<file path="src/rtl/regfile_wb_sink_pkg.sv">
// Shared constants, types and the pending-counter saturation helper for regfile_wb_sink.
package regfile_wb_sink_pkg;

    localparam int XLEN      = 32;
    localparam int REG_IDX_W = 5;

    typedef logic [REG_IDX_W-1:0] reg_idx_t;

    localparam reg_idx_t ZERO_REG = '0;

    // A counter of width w is saturated once it reaches 2^w-1 (w up to 8).
    function automatic logic pend_full(input logic [7:0] cnt, input int unsigned w);
        logic [8:0] max_val;
        max_val = (9'd1 << w) - 9'd1;
        return ({1'b0, cnt} == max_val);
    endfunction

endpackage

</file>
<file path="src/rtl/regfile_wb_sink_sb_counter.sv">
// Saturating up/down in-flight-writer counter for one architectural register.
module sb_counter #(
    parameter int W = 2
) (
    input  logic         clk,
    input  logic         rst_n,
    input  logic         inc,
    input  logic         dec,
    input  logic         clr,
    output logic [W-1:0] count,
    output logic         zero,
    output logic         full,
    output logic         underflow
);
    import regfile_wb_sink_pkg::*;

    assign zero = (count == '0);
    assign full = pend_full(8'(count), W);
    // Clear wins, so a retire in a flush cycle is never reported as an underflow.
    assign underflow = dec & ~inc & zero & ~clr;

    always_ff @(posedge clk or negedge rst_n) begin
        if (!rst_n) begin
            count <= '0;
        end else if (clr) begin
            count <= '0;
        end else if (inc && !dec && !full) begin
            count <= count + W'(1);
        end else if (dec && !inc && !zero) begin
            count <= count - W'(1);
        end
    end

endmodule

</file>
<file path="src/rtl/regfile_wb_sink.sv">
// Decode-stage register file with per-register pending-write scoreboard.
// Optional macro REGFILE_BYPASS_EN: write-through reads and busy masking on final retire.
module regfile_wb_sink
    import regfile_wb_sink_pkg::*;
#(
    parameter int NREGS  = 32,
    parameter int PEND_W = 2
) (
    input  logic            clk,
    input  logic            rst_n,
    input  logic [XLEN-1:0] wb_data,
    input  reg_idx_t        wb_rd,
    input  logic            wb_reg_write,
    input  reg_idx_t        rs1_addr,
    input  reg_idx_t        rs2_addr,
    output logic [XLEN-1:0] rs1_data,
    output logic [XLEN-1:0] rs2_data,
    input  logic            iss_valid,
    input  reg_idx_t        iss_rd,
    input  logic            iss_reg_write,
    output logic            iss_ready,
    output logic            rs1_busy,
    output logic            rs2_busy,
    input  logic            flush,
    output logic            sb_err
);

    logic [XLEN-1:0]   regs [NREGS];
    logic [PEND_W-1:0] cnt  [NREGS];
    logic [NREGS-1:0]  zero_vec;
    logic [NREGS-1:0]  full_vec;
    logic [NREGS-1:0]  uflow_vec;
    logic              iss_eff;
    logic              ret_eff;

    assign ret_eff = wb_reg_write && (wb_rd != ZERO_REG);

    // Issue handshake: an issue is taken when iss_valid & iss_ready; iss_ready only
    // drops for a register whose counter is saturated and not retiring this cycle.
    assign iss_ready = !(iss_valid && iss_reg_write && (iss_rd != ZERO_REG) &&
                         full_vec[iss_rd] && !(ret_eff && (wb_rd == iss_rd)));
    assign iss_eff   = iss_valid && iss_reg_write && iss_ready && (iss_rd != ZERO_REG);

    assign cnt[0]       = '0;
    assign zero_vec[0]  = 1'b1;
    assign full_vec[0]  = 1'b0;
    assign uflow_vec[0] = 1'b0;

    for (genvar i = 1; i < NREGS; i++) begin : g_cnt
        sb_counter #(.W(PEND_W)) u_cnt (
            .clk       (clk),
            .rst_n     (rst_n),
            .inc       (iss_eff && (iss_rd == reg_idx_t'(i))),
            .dec       (ret_eff && (wb_rd == reg_idx_t'(i))),
            .clr       (flush),
            .count     (cnt[i]),
            .zero      (zero_vec[i]),
            .full      (full_vec[i]),
            .underflow (uflow_vec[i])
        );
    end

    always_ff @(posedge clk or negedge rst_n) begin
        if (!rst_n) begin
            for (int i = 0; i < NREGS; i++) begin
                regs[i] <= '0;
            end
        end else if (ret_eff) begin
            regs[wb_rd] <= wb_data;
        end
    end

    always_ff @(posedge clk or negedge rst_n) begin
        if (!rst_n) begin
            sb_err <= 1'b0;
        end else if (|uflow_vec) begin
            sb_err <= 1'b1;
        end
    end

    logic rs1_raw_busy;
    logic rs2_raw_busy;
    assign rs1_raw_busy = (rs1_addr != ZERO_REG) && !zero_vec[rs1_addr];
    assign rs2_raw_busy = (rs2_addr != ZERO_REG) && !zero_vec[rs2_addr];

`ifdef REGFILE_BYPASS_EN
    logic rs1_fwd;
    logic rs2_fwd;
    logic rs1_last;
    logic rs2_last;
    assign rs1_fwd  = ret_eff && (wb_rd == rs1_addr);
    assign rs2_fwd  = ret_eff && (wb_rd == rs2_addr);
    // Final retire of the last in-flight writer, with no new writer arriving.
    assign rs1_last = rs1_fwd && (cnt[rs1_addr] == PEND_W'(1)) &&
                      !(iss_eff && (iss_rd == rs1_addr));
    assign rs2_last = rs2_fwd && (cnt[rs2_addr] == PEND_W'(1)) &&
                      !(iss_eff && (iss_rd == rs2_addr));

    assign rs1_data = (rs1_addr == ZERO_REG) ? '0 : (rs1_fwd ? wb_data : regs[rs1_addr]);
    assign rs2_data = (rs2_addr == ZERO_REG) ? '0 : (rs2_fwd ? wb_data : regs[rs2_addr]);
    assign rs1_busy = rs1_raw_busy && !rs1_last;
    assign rs2_busy = rs2_raw_busy && !rs2_last;
`else
    assign rs1_data = (rs1_addr == ZERO_REG) ? '0 : regs[rs1_addr];
    assign rs2_data = (rs2_addr == ZERO_REG) ? '0 : regs[rs2_addr];
    assign rs1_busy = rs1_raw_busy;
    assign rs2_busy = rs2_raw_busy;
`endif

endmodule

</file>
<file path="config.mk">
export PLATFORM = asap7
export DESIGN_NAME = regfile_wb_sink
export DESIGN_NICKNAME = d
export VERILOG_FILES = /design/src/rtl/regfile_wb_sink_pkg.sv /design/src/rtl/regfile_wb_sink_sb_counter.sv /design/src/rtl/regfile_wb_sink.sv
export SDC_FILE = /design/constraint.sdc
export NUM_CORES = 2
export LEC_CHECK = 0
export ABC_AREA = 1
export ABC_CLOCK_PERIOD_IN_PS = 780
export BUFFER_PORTS_ARGS = -buffer_cell BUFx2_ASAP7_75t_R
export CAP_MARGIN = 20
export CORE_UTILIZATION = 50
export CORNER = WC
export DETAILED_ROUTE_END_ITERATION = 8
export PLACE_DENSITY_LB_ADDON = 0.1
export REMOVE_ABC_BUFFERS = 1
export SYNTH_ARGS = -nofsm -noshare
export SYNTH_HDL_FRONTEND = slang
export SYNTH_SLANG_ARGS = --single-unit
</file>
<file path="constraint.sdc">
# times in ps, capacitances in fF
create_clock -name clk -period 780 [get_ports clk]
set_clock_uncertainty 10 [all_clocks]
set_input_delay 117 -clock clk [delete_from_list [all_inputs] [get_ports clk]]
set_output_delay 117 -clock clk [all_outputs]
set_load 5 [all_outputs]
</file>
==> impl_metrics.prom <==
# TYPE chip_impl_metric gauge
chip_impl_metric{name="fp.dieW",unit="um"} 46.2
chip_impl_info{name="timing.critical_path.to_type",value="output port"} 1
chip_impl_metric{name="drt_pre_antenna_iters",unit=""} 5
chip_impl_info{name="cp_startpoint_kind",value="primary input"} 1
chip_impl_metric{name="gr_ovfl_total",unit=""} 0
chip_impl_metric{name="critical_path_peak_fanout",unit=""} 30
chip_impl_metric{name="area_delta_synth_final",unit="%"} 8.54
chip_impl_metric{name="global_route.usage.total",unit=""} 0.189
chip_impl_metric{name="worst_ep_required_time",unit="ps"} 653
chip_impl_metric{name="post_synth_instance_area",unit="sq um"} 978
chip_impl_metric{name="design.core.area",unit="sq um"} 1940
chip_impl_metric{name="relSlewSlack",unit=""} 0.130
chip_impl_metric{name="multi_input_area",unit="sq um"} 489
chip_impl_metric{name="fp.dieH",unit="um"} 46.2
chip_impl_metric{name="cts.sinks",unit=""} 1055
chip_impl_metric{name="ys_seq_area_frac",unit=""} 0.409
chip_impl_metric{name="number_of_drc_violations_after_detailed_routing",unit=""} 0
chip_impl_metric{name="drt-vias-per-instance",unit=""} 9.44
chip_impl_info{name="rsz0062_at_grt",value="false"} 1
chip_impl_info{name="dominant_combinational_cell_family_by_area_after_synthesis",value="compound AO/OA/AOI/OAI gates"} 1
chip_impl_metric{name="post-route-period-util",unit=""} 0.957
chip_impl_info{name="dominantRegCellSynth",value="DFFASRHQNx1_ASAP7_75t_R"} 1
chip_impl_metric{name="finalHoldWorstSlack",unit="ps"} 25.6
chip_impl_metric{name="clkTransAtPathRegs",unit="ps"} 21
chip_impl_metric{name="cap_viol_max_count",unit=""} 0
chip_impl_metric{name="wire_length_of_the_first_global_routing_pass",unit="um"} 48100
chip_impl_metric{name="count_of_warnings_emitted_by_yosys",unit=""} 1
chip_impl_metric{name="rows",unit=""} 163
chip_impl_metric{name="floorplan.initialDensity",unit=""} 0.503
chip_impl_info{name="synthDominantAreaCellType",value="DFFASRHQNx1_ASAP7_75t_R"} 1
chip_impl_metric{name="m3RoutedLength",unit="um"} 16600
chip_impl_metric{name="fin_setup_tns",unit="ps"} 0
chip_impl_metric{name="yosys.area_share.simple",unit=""} 0.154
chip_impl_metric{name="power_per_cell_area",unit="nW/um^2"} 3830
chip_impl_metric{name="synthCells",unit=""} 7581
chip_impl_metric{name="floorplan.die_area",unit="sq um"} 2140
chip_impl_info{name="netlist_top_cells_area",value="DFFASRHQNx1_ASAP7_75t_R, AO21x1_ASAP7_75t_R, OA21x2_ASAP7_75t_R"} 1
chip_impl_metric{name="wl",unit="um"} 35100
chip_impl_metric{name="yosys.area.top_type_share",unit=""} 0.409
chip_impl_metric{name="io_pins",unit=""} 126
chip_impl_metric{name="clock_path_buffers",unit=""} 3
chip_impl_metric{name="yosys.cell_types.count",unit=""} 38
chip_impl_metric{name="slew_violations",unit=""} 0
chip_impl_metric{name="cts_max_level",unit=""} 3
chip_impl_metric{name="syn_avg_cell_area",unit="sq um"} 0.129
chip_impl_metric{name="tritoncts.num_buffers",unit=""} 67
chip_impl_metric{name="finalHoldViolations",unit=""} 0
chip_impl_metric{name="final_core_utilization",unit=""} 0.546
chip_impl_metric{name="yosys.area_share.xor_xnor",unit=""} 0.000820
chip_impl_metric{name="place_hpwl",unit="um"} 21100
chip_impl_metric{name="design.final.nets",unit=""} 8492
chip_impl_metric{name="dr_total_vias",unit=""} 83900
chip_impl_metric{name="ys_ff_latch",unit=""} 1055
chip_impl_metric{name="wire_per_inst",unit="um"} 3.94
chip_impl_metric{name="irDropWorstVdd",unit="mV"} 2.39
chip_impl_metric{name="period_minus_slack",unit="ps"} 747
chip_impl_metric{name="setup-violations-final",unit=""} 0
chip_impl_metric{name="static-leakage-power",unit="nW"} 9760
chip_impl_metric{name="synthArstFlopShare",unit=""} 1.00
chip_impl_info{name="timing_worst_setup_path_type",value="in -> out"} 1
chip_impl_info{name="tritoncts",value="built"} 1
chip_impl_metric{name="drt_iter0_markers",unit=""} 2955
chip_impl_metric{name="fillCellCount",unit=""} 10500
chip_impl_metric{name="maximum_number_of_pins_on_one_net_before_global_route_repair",unit=""} 86
chip_impl_metric{name="gp_routability_congestion",unit=""} 0.623
chip_impl_info{name="run_status",value="completed"} 1
chip_impl_metric{name="layout-drive-gt1-share",unit=""} 0.189
chip_impl_metric{name="p_total",unit="mW"} 4.06
chip_impl_metric{name="layout.area.seq",unit="sq um"} 400
chip_impl_metric{name="synth_compound_gate_area_share",unit=""} 0.345
chip_impl_info{name="min-delay-path-class",value="in -> async"} 1
chip_impl_metric{name="number_of_global_route_vias_before_repair",unit=""} 68700
chip_impl_metric{name="port-buffer-count",unit=""} 125
chip_impl_metric{name="critical_path_arrival",unit="ps"} 620
chip_impl_metric{name="fmax",unit="MHz"} 1340
chip_impl_info{name="clock-root-buffer",value="BUFx16f_ASAP7_75t_R"} 1
chip_impl_metric{name="route.layer.m2.wl",unit="um"} 10800
chip_impl_metric{name="antenna_violating_nets_post_route",unit=""} 0
chip_impl_metric{name="antennaDiodeCount",unit=""} 0
chip_impl_metric{name="clock_latency",unit="ps"} 135
chip_impl_metric{name="tightest_slew",unit="ps"} 278
chip_impl_metric{name="synthAdderAreaFrac",unit=""} 0
chip_impl_metric{name="m4_wirelength",unit="um"} 6500
[per-layer routing]
| metal | track usage | vias up | share of wire |
|---|---|---|---|
| M7 | 0 | - | 0.00011 |
| M6 | 0 | 5 | 0.00077 |
| M5 | 0.0349 | 29 | 0.030 |
| M4 | 0.0708 | 739 | 0.19 |
| M3 | 0.380 | 9232 | 0.47 |
| M2 | 0.444 | 47100 | 0.31 |
| M1 | - | 26800 | - |
[cells by family after synthesis]
family	count (synthesis)
compound gates	3297
xor+xnor	5
buf+inv	1517
flops	1055
other cells	1
simple gates	1706
[where the power goes]
group / switching, mW / internal [mW]
clock: 0.484 / 0.764
combinational: 0.600 / 0.557
sequential: 0.216 / 1.43
[final cells by class]
type / instances / area share
Inverter: 778 / 0.0329
Clock buffer: 97 / 0.0317
Tie cell: 1055 / 0.0435
Sequential cell: 1055 / 0.377
Tap cell: 408 / 0.0112
Timing Repair Buffer: 469 / 0.0417
Clock inverter: 17 / 0.00152
Multi-Input combinational cell: 5008 / 0.461
[worst paths after layout]
kind / from / endpoint / slack [ps] / cells after the start
setup / recovery: rs2_addr[0] / rs2_data[2] / 33 / 11
hold / removal: rst_n / regs[492]$_DFFE_PN0P_ / 26 / 2
setup reg to reg: g_cnt[22].u_cnt.count[0]$_DFFE_PN0P_ / sb_err$_DFFE_PN0P_ / 97 / 16
hold reg to reg: g_cnt[11].u_cnt.count[1]$_DFFE_PN0P_ / g_cnt[11].u_cnt.count[1]$_DFFE_PN0P_ / 81 / 1
max in group asynchronous: rst_n / regs[0]$_DFFE_PN0P_ / 454 / 4
min in group clk: wb_data[25] / regs[281]$_DFFE_PN0P_ / 65 / 2
[critical path, stage by stage]
cell and delay (ps):
BUFx8_ASAP7_75t_R 39, INVx4_ASAP7_75t_R 18, BUFx6f_ASAP7_75t_R 32, BUFx6f_ASAP7_75t_R 56, BUFx3_ASAP7_75t_R 76, AOI21x1_ASAP7_75t_R 22, AO221x1_ASAP7_75t_R 47, OA211x2_ASAP7_75t_R 54
OA21x2_ASAP7_75t_R 37, AO21x1_ASAP7_75t_R 39, BUFx2_ASAP7_75t_R 46
[cells in the mapped netlist, types with 4 or more instances]
master,number
XOR2x2_ASAP7_75t_R,4
AOI211x1_ASAP7_75t_R,5
BUFx3_ASAP7_75t_R,6
OAI21x1_ASAP7_75t_R,117
AO21x1_ASAP7_75t_R,1738
AO32x1_ASAP7_75t_R,13
NAND3x1_ASAP7_75t_R,4
AOI21x1_ASAP7_75t_R,172
NAND2x1_ASAP7_75t_R,224
OR4x1_ASAP7_75t_R,13
AND3x1_ASAP7_75t_R,460
AO221x1_ASAP7_75t_R,299
BUFx2_ASAP7_75t_R,726
OR2x2_ASAP7_75t_R,6
AO22x1_ASAP7_75t_R,13
OR3x1_ASAP7_75t_R,105
AND2x2_ASAP7_75t_R,104
OA22x2_ASAP7_75t_R,8
OA21x2_ASAP7_75t_R,670
NOR2x1_ASAP7_75t_R,762
INVx1_ASAP7_75t_R,774
OAI22x1_ASAP7_75t_R,30
NOR3x1_ASAP7_75t_R,9
AOI221x1_ASAP7_75t_R,32
AOI22x1_ASAP7_75t_R,8
DFFASRHQNx1_ASAP7_75t_R,1055
AND4x1_ASAP7_75t_R,15
OA211x2_ASAP7_75t_R,191
[state kept, by name, summed over array words and instances, names as in the netlist]
name	count
g_cnt.u_cnt.count	62
sb_err	1
regs	992
[through the flow]
step | setup slack (ps) | area, sq um | cells
5_1_grt | 25.4 | 1060 | 8887
4_1_cts | 35.2 | 1060 | 8887
2_1_floorplan | -2954 | 969 | 7896
6_report | 33.3 | 1060 | 8887
3_3_place_gp | 49.1 | 1030 | 8771
3_5_place_dp | 41.5 | 1030 | 8771
[cells in the final DEF, fill, tap and decap left out, types with 5 or more instances in the layout]
cell type	count
BUFx2_ASAP7_75t_R	253
AOI21x1_ASAP7_75t_R	172
OA211x2_ASAP7_75t_R	191
AO32x1_ASAP7_75t_R	13
OA21x2_ASAP7_75t_R	670
OR4x1_ASAP7_75t_R	13
BUFx24_ASAP7_75t_R	60
BUFx10_ASAP7_75t_R	8
BUFx6f_ASAP7_75t_R	78
BUFx16f_ASAP7_75t_R	9
INVx4_ASAP7_75t_R	18
NOR2x1_ASAP7_75t_R	762
NOR3x1_ASAP7_75t_R	9
INVx2_ASAP7_75t_R	18
AND3x1_ASAP7_75t_R	460
OAI21x1_ASAP7_75t_R	117
OA22x2_ASAP7_75t_R	8
AOI22x1_ASAP7_75t_R	8
INVx1_ASAP7_75t_R	745
AO221x1_ASAP7_75t_R	299
NAND2x1_ASAP7_75t_R	224
AOI211x1_ASAP7_75t_R	5
BUFx8_ASAP7_75t_R	17
BUFx3_ASAP7_75t_R	71
BUFx5_ASAP7_75t_R	68
TIEHIx1_ASAP7_75t_R	1055
OR2x2_ASAP7_75t_R	6
AND2x2_ASAP7_75t_R	104
DFFASRHQNx1_ASAP7_75t_R	1055
AO21x1_ASAP7_75t_R	1738
INVx3_ASAP7_75t_R	8
OR3x1_ASAP7_75t_R	105
AO22x1_ASAP7_75t_R	13
AOI221x1_ASAP7_75t_R	32
OAI22x1_ASAP7_75t_R	30
AND4x1_ASAP7_75t_R	15
[repair_timing]
item / in CTS / in global routing
setup endpoints to repair: 0 / 0
setup buffers: 0 / 0
hold buffers: 2 / 0
gates resized for setup: 0 / 0
hold endpoints to repair: 20 / 0
Power figures use the tool's default switching activity.
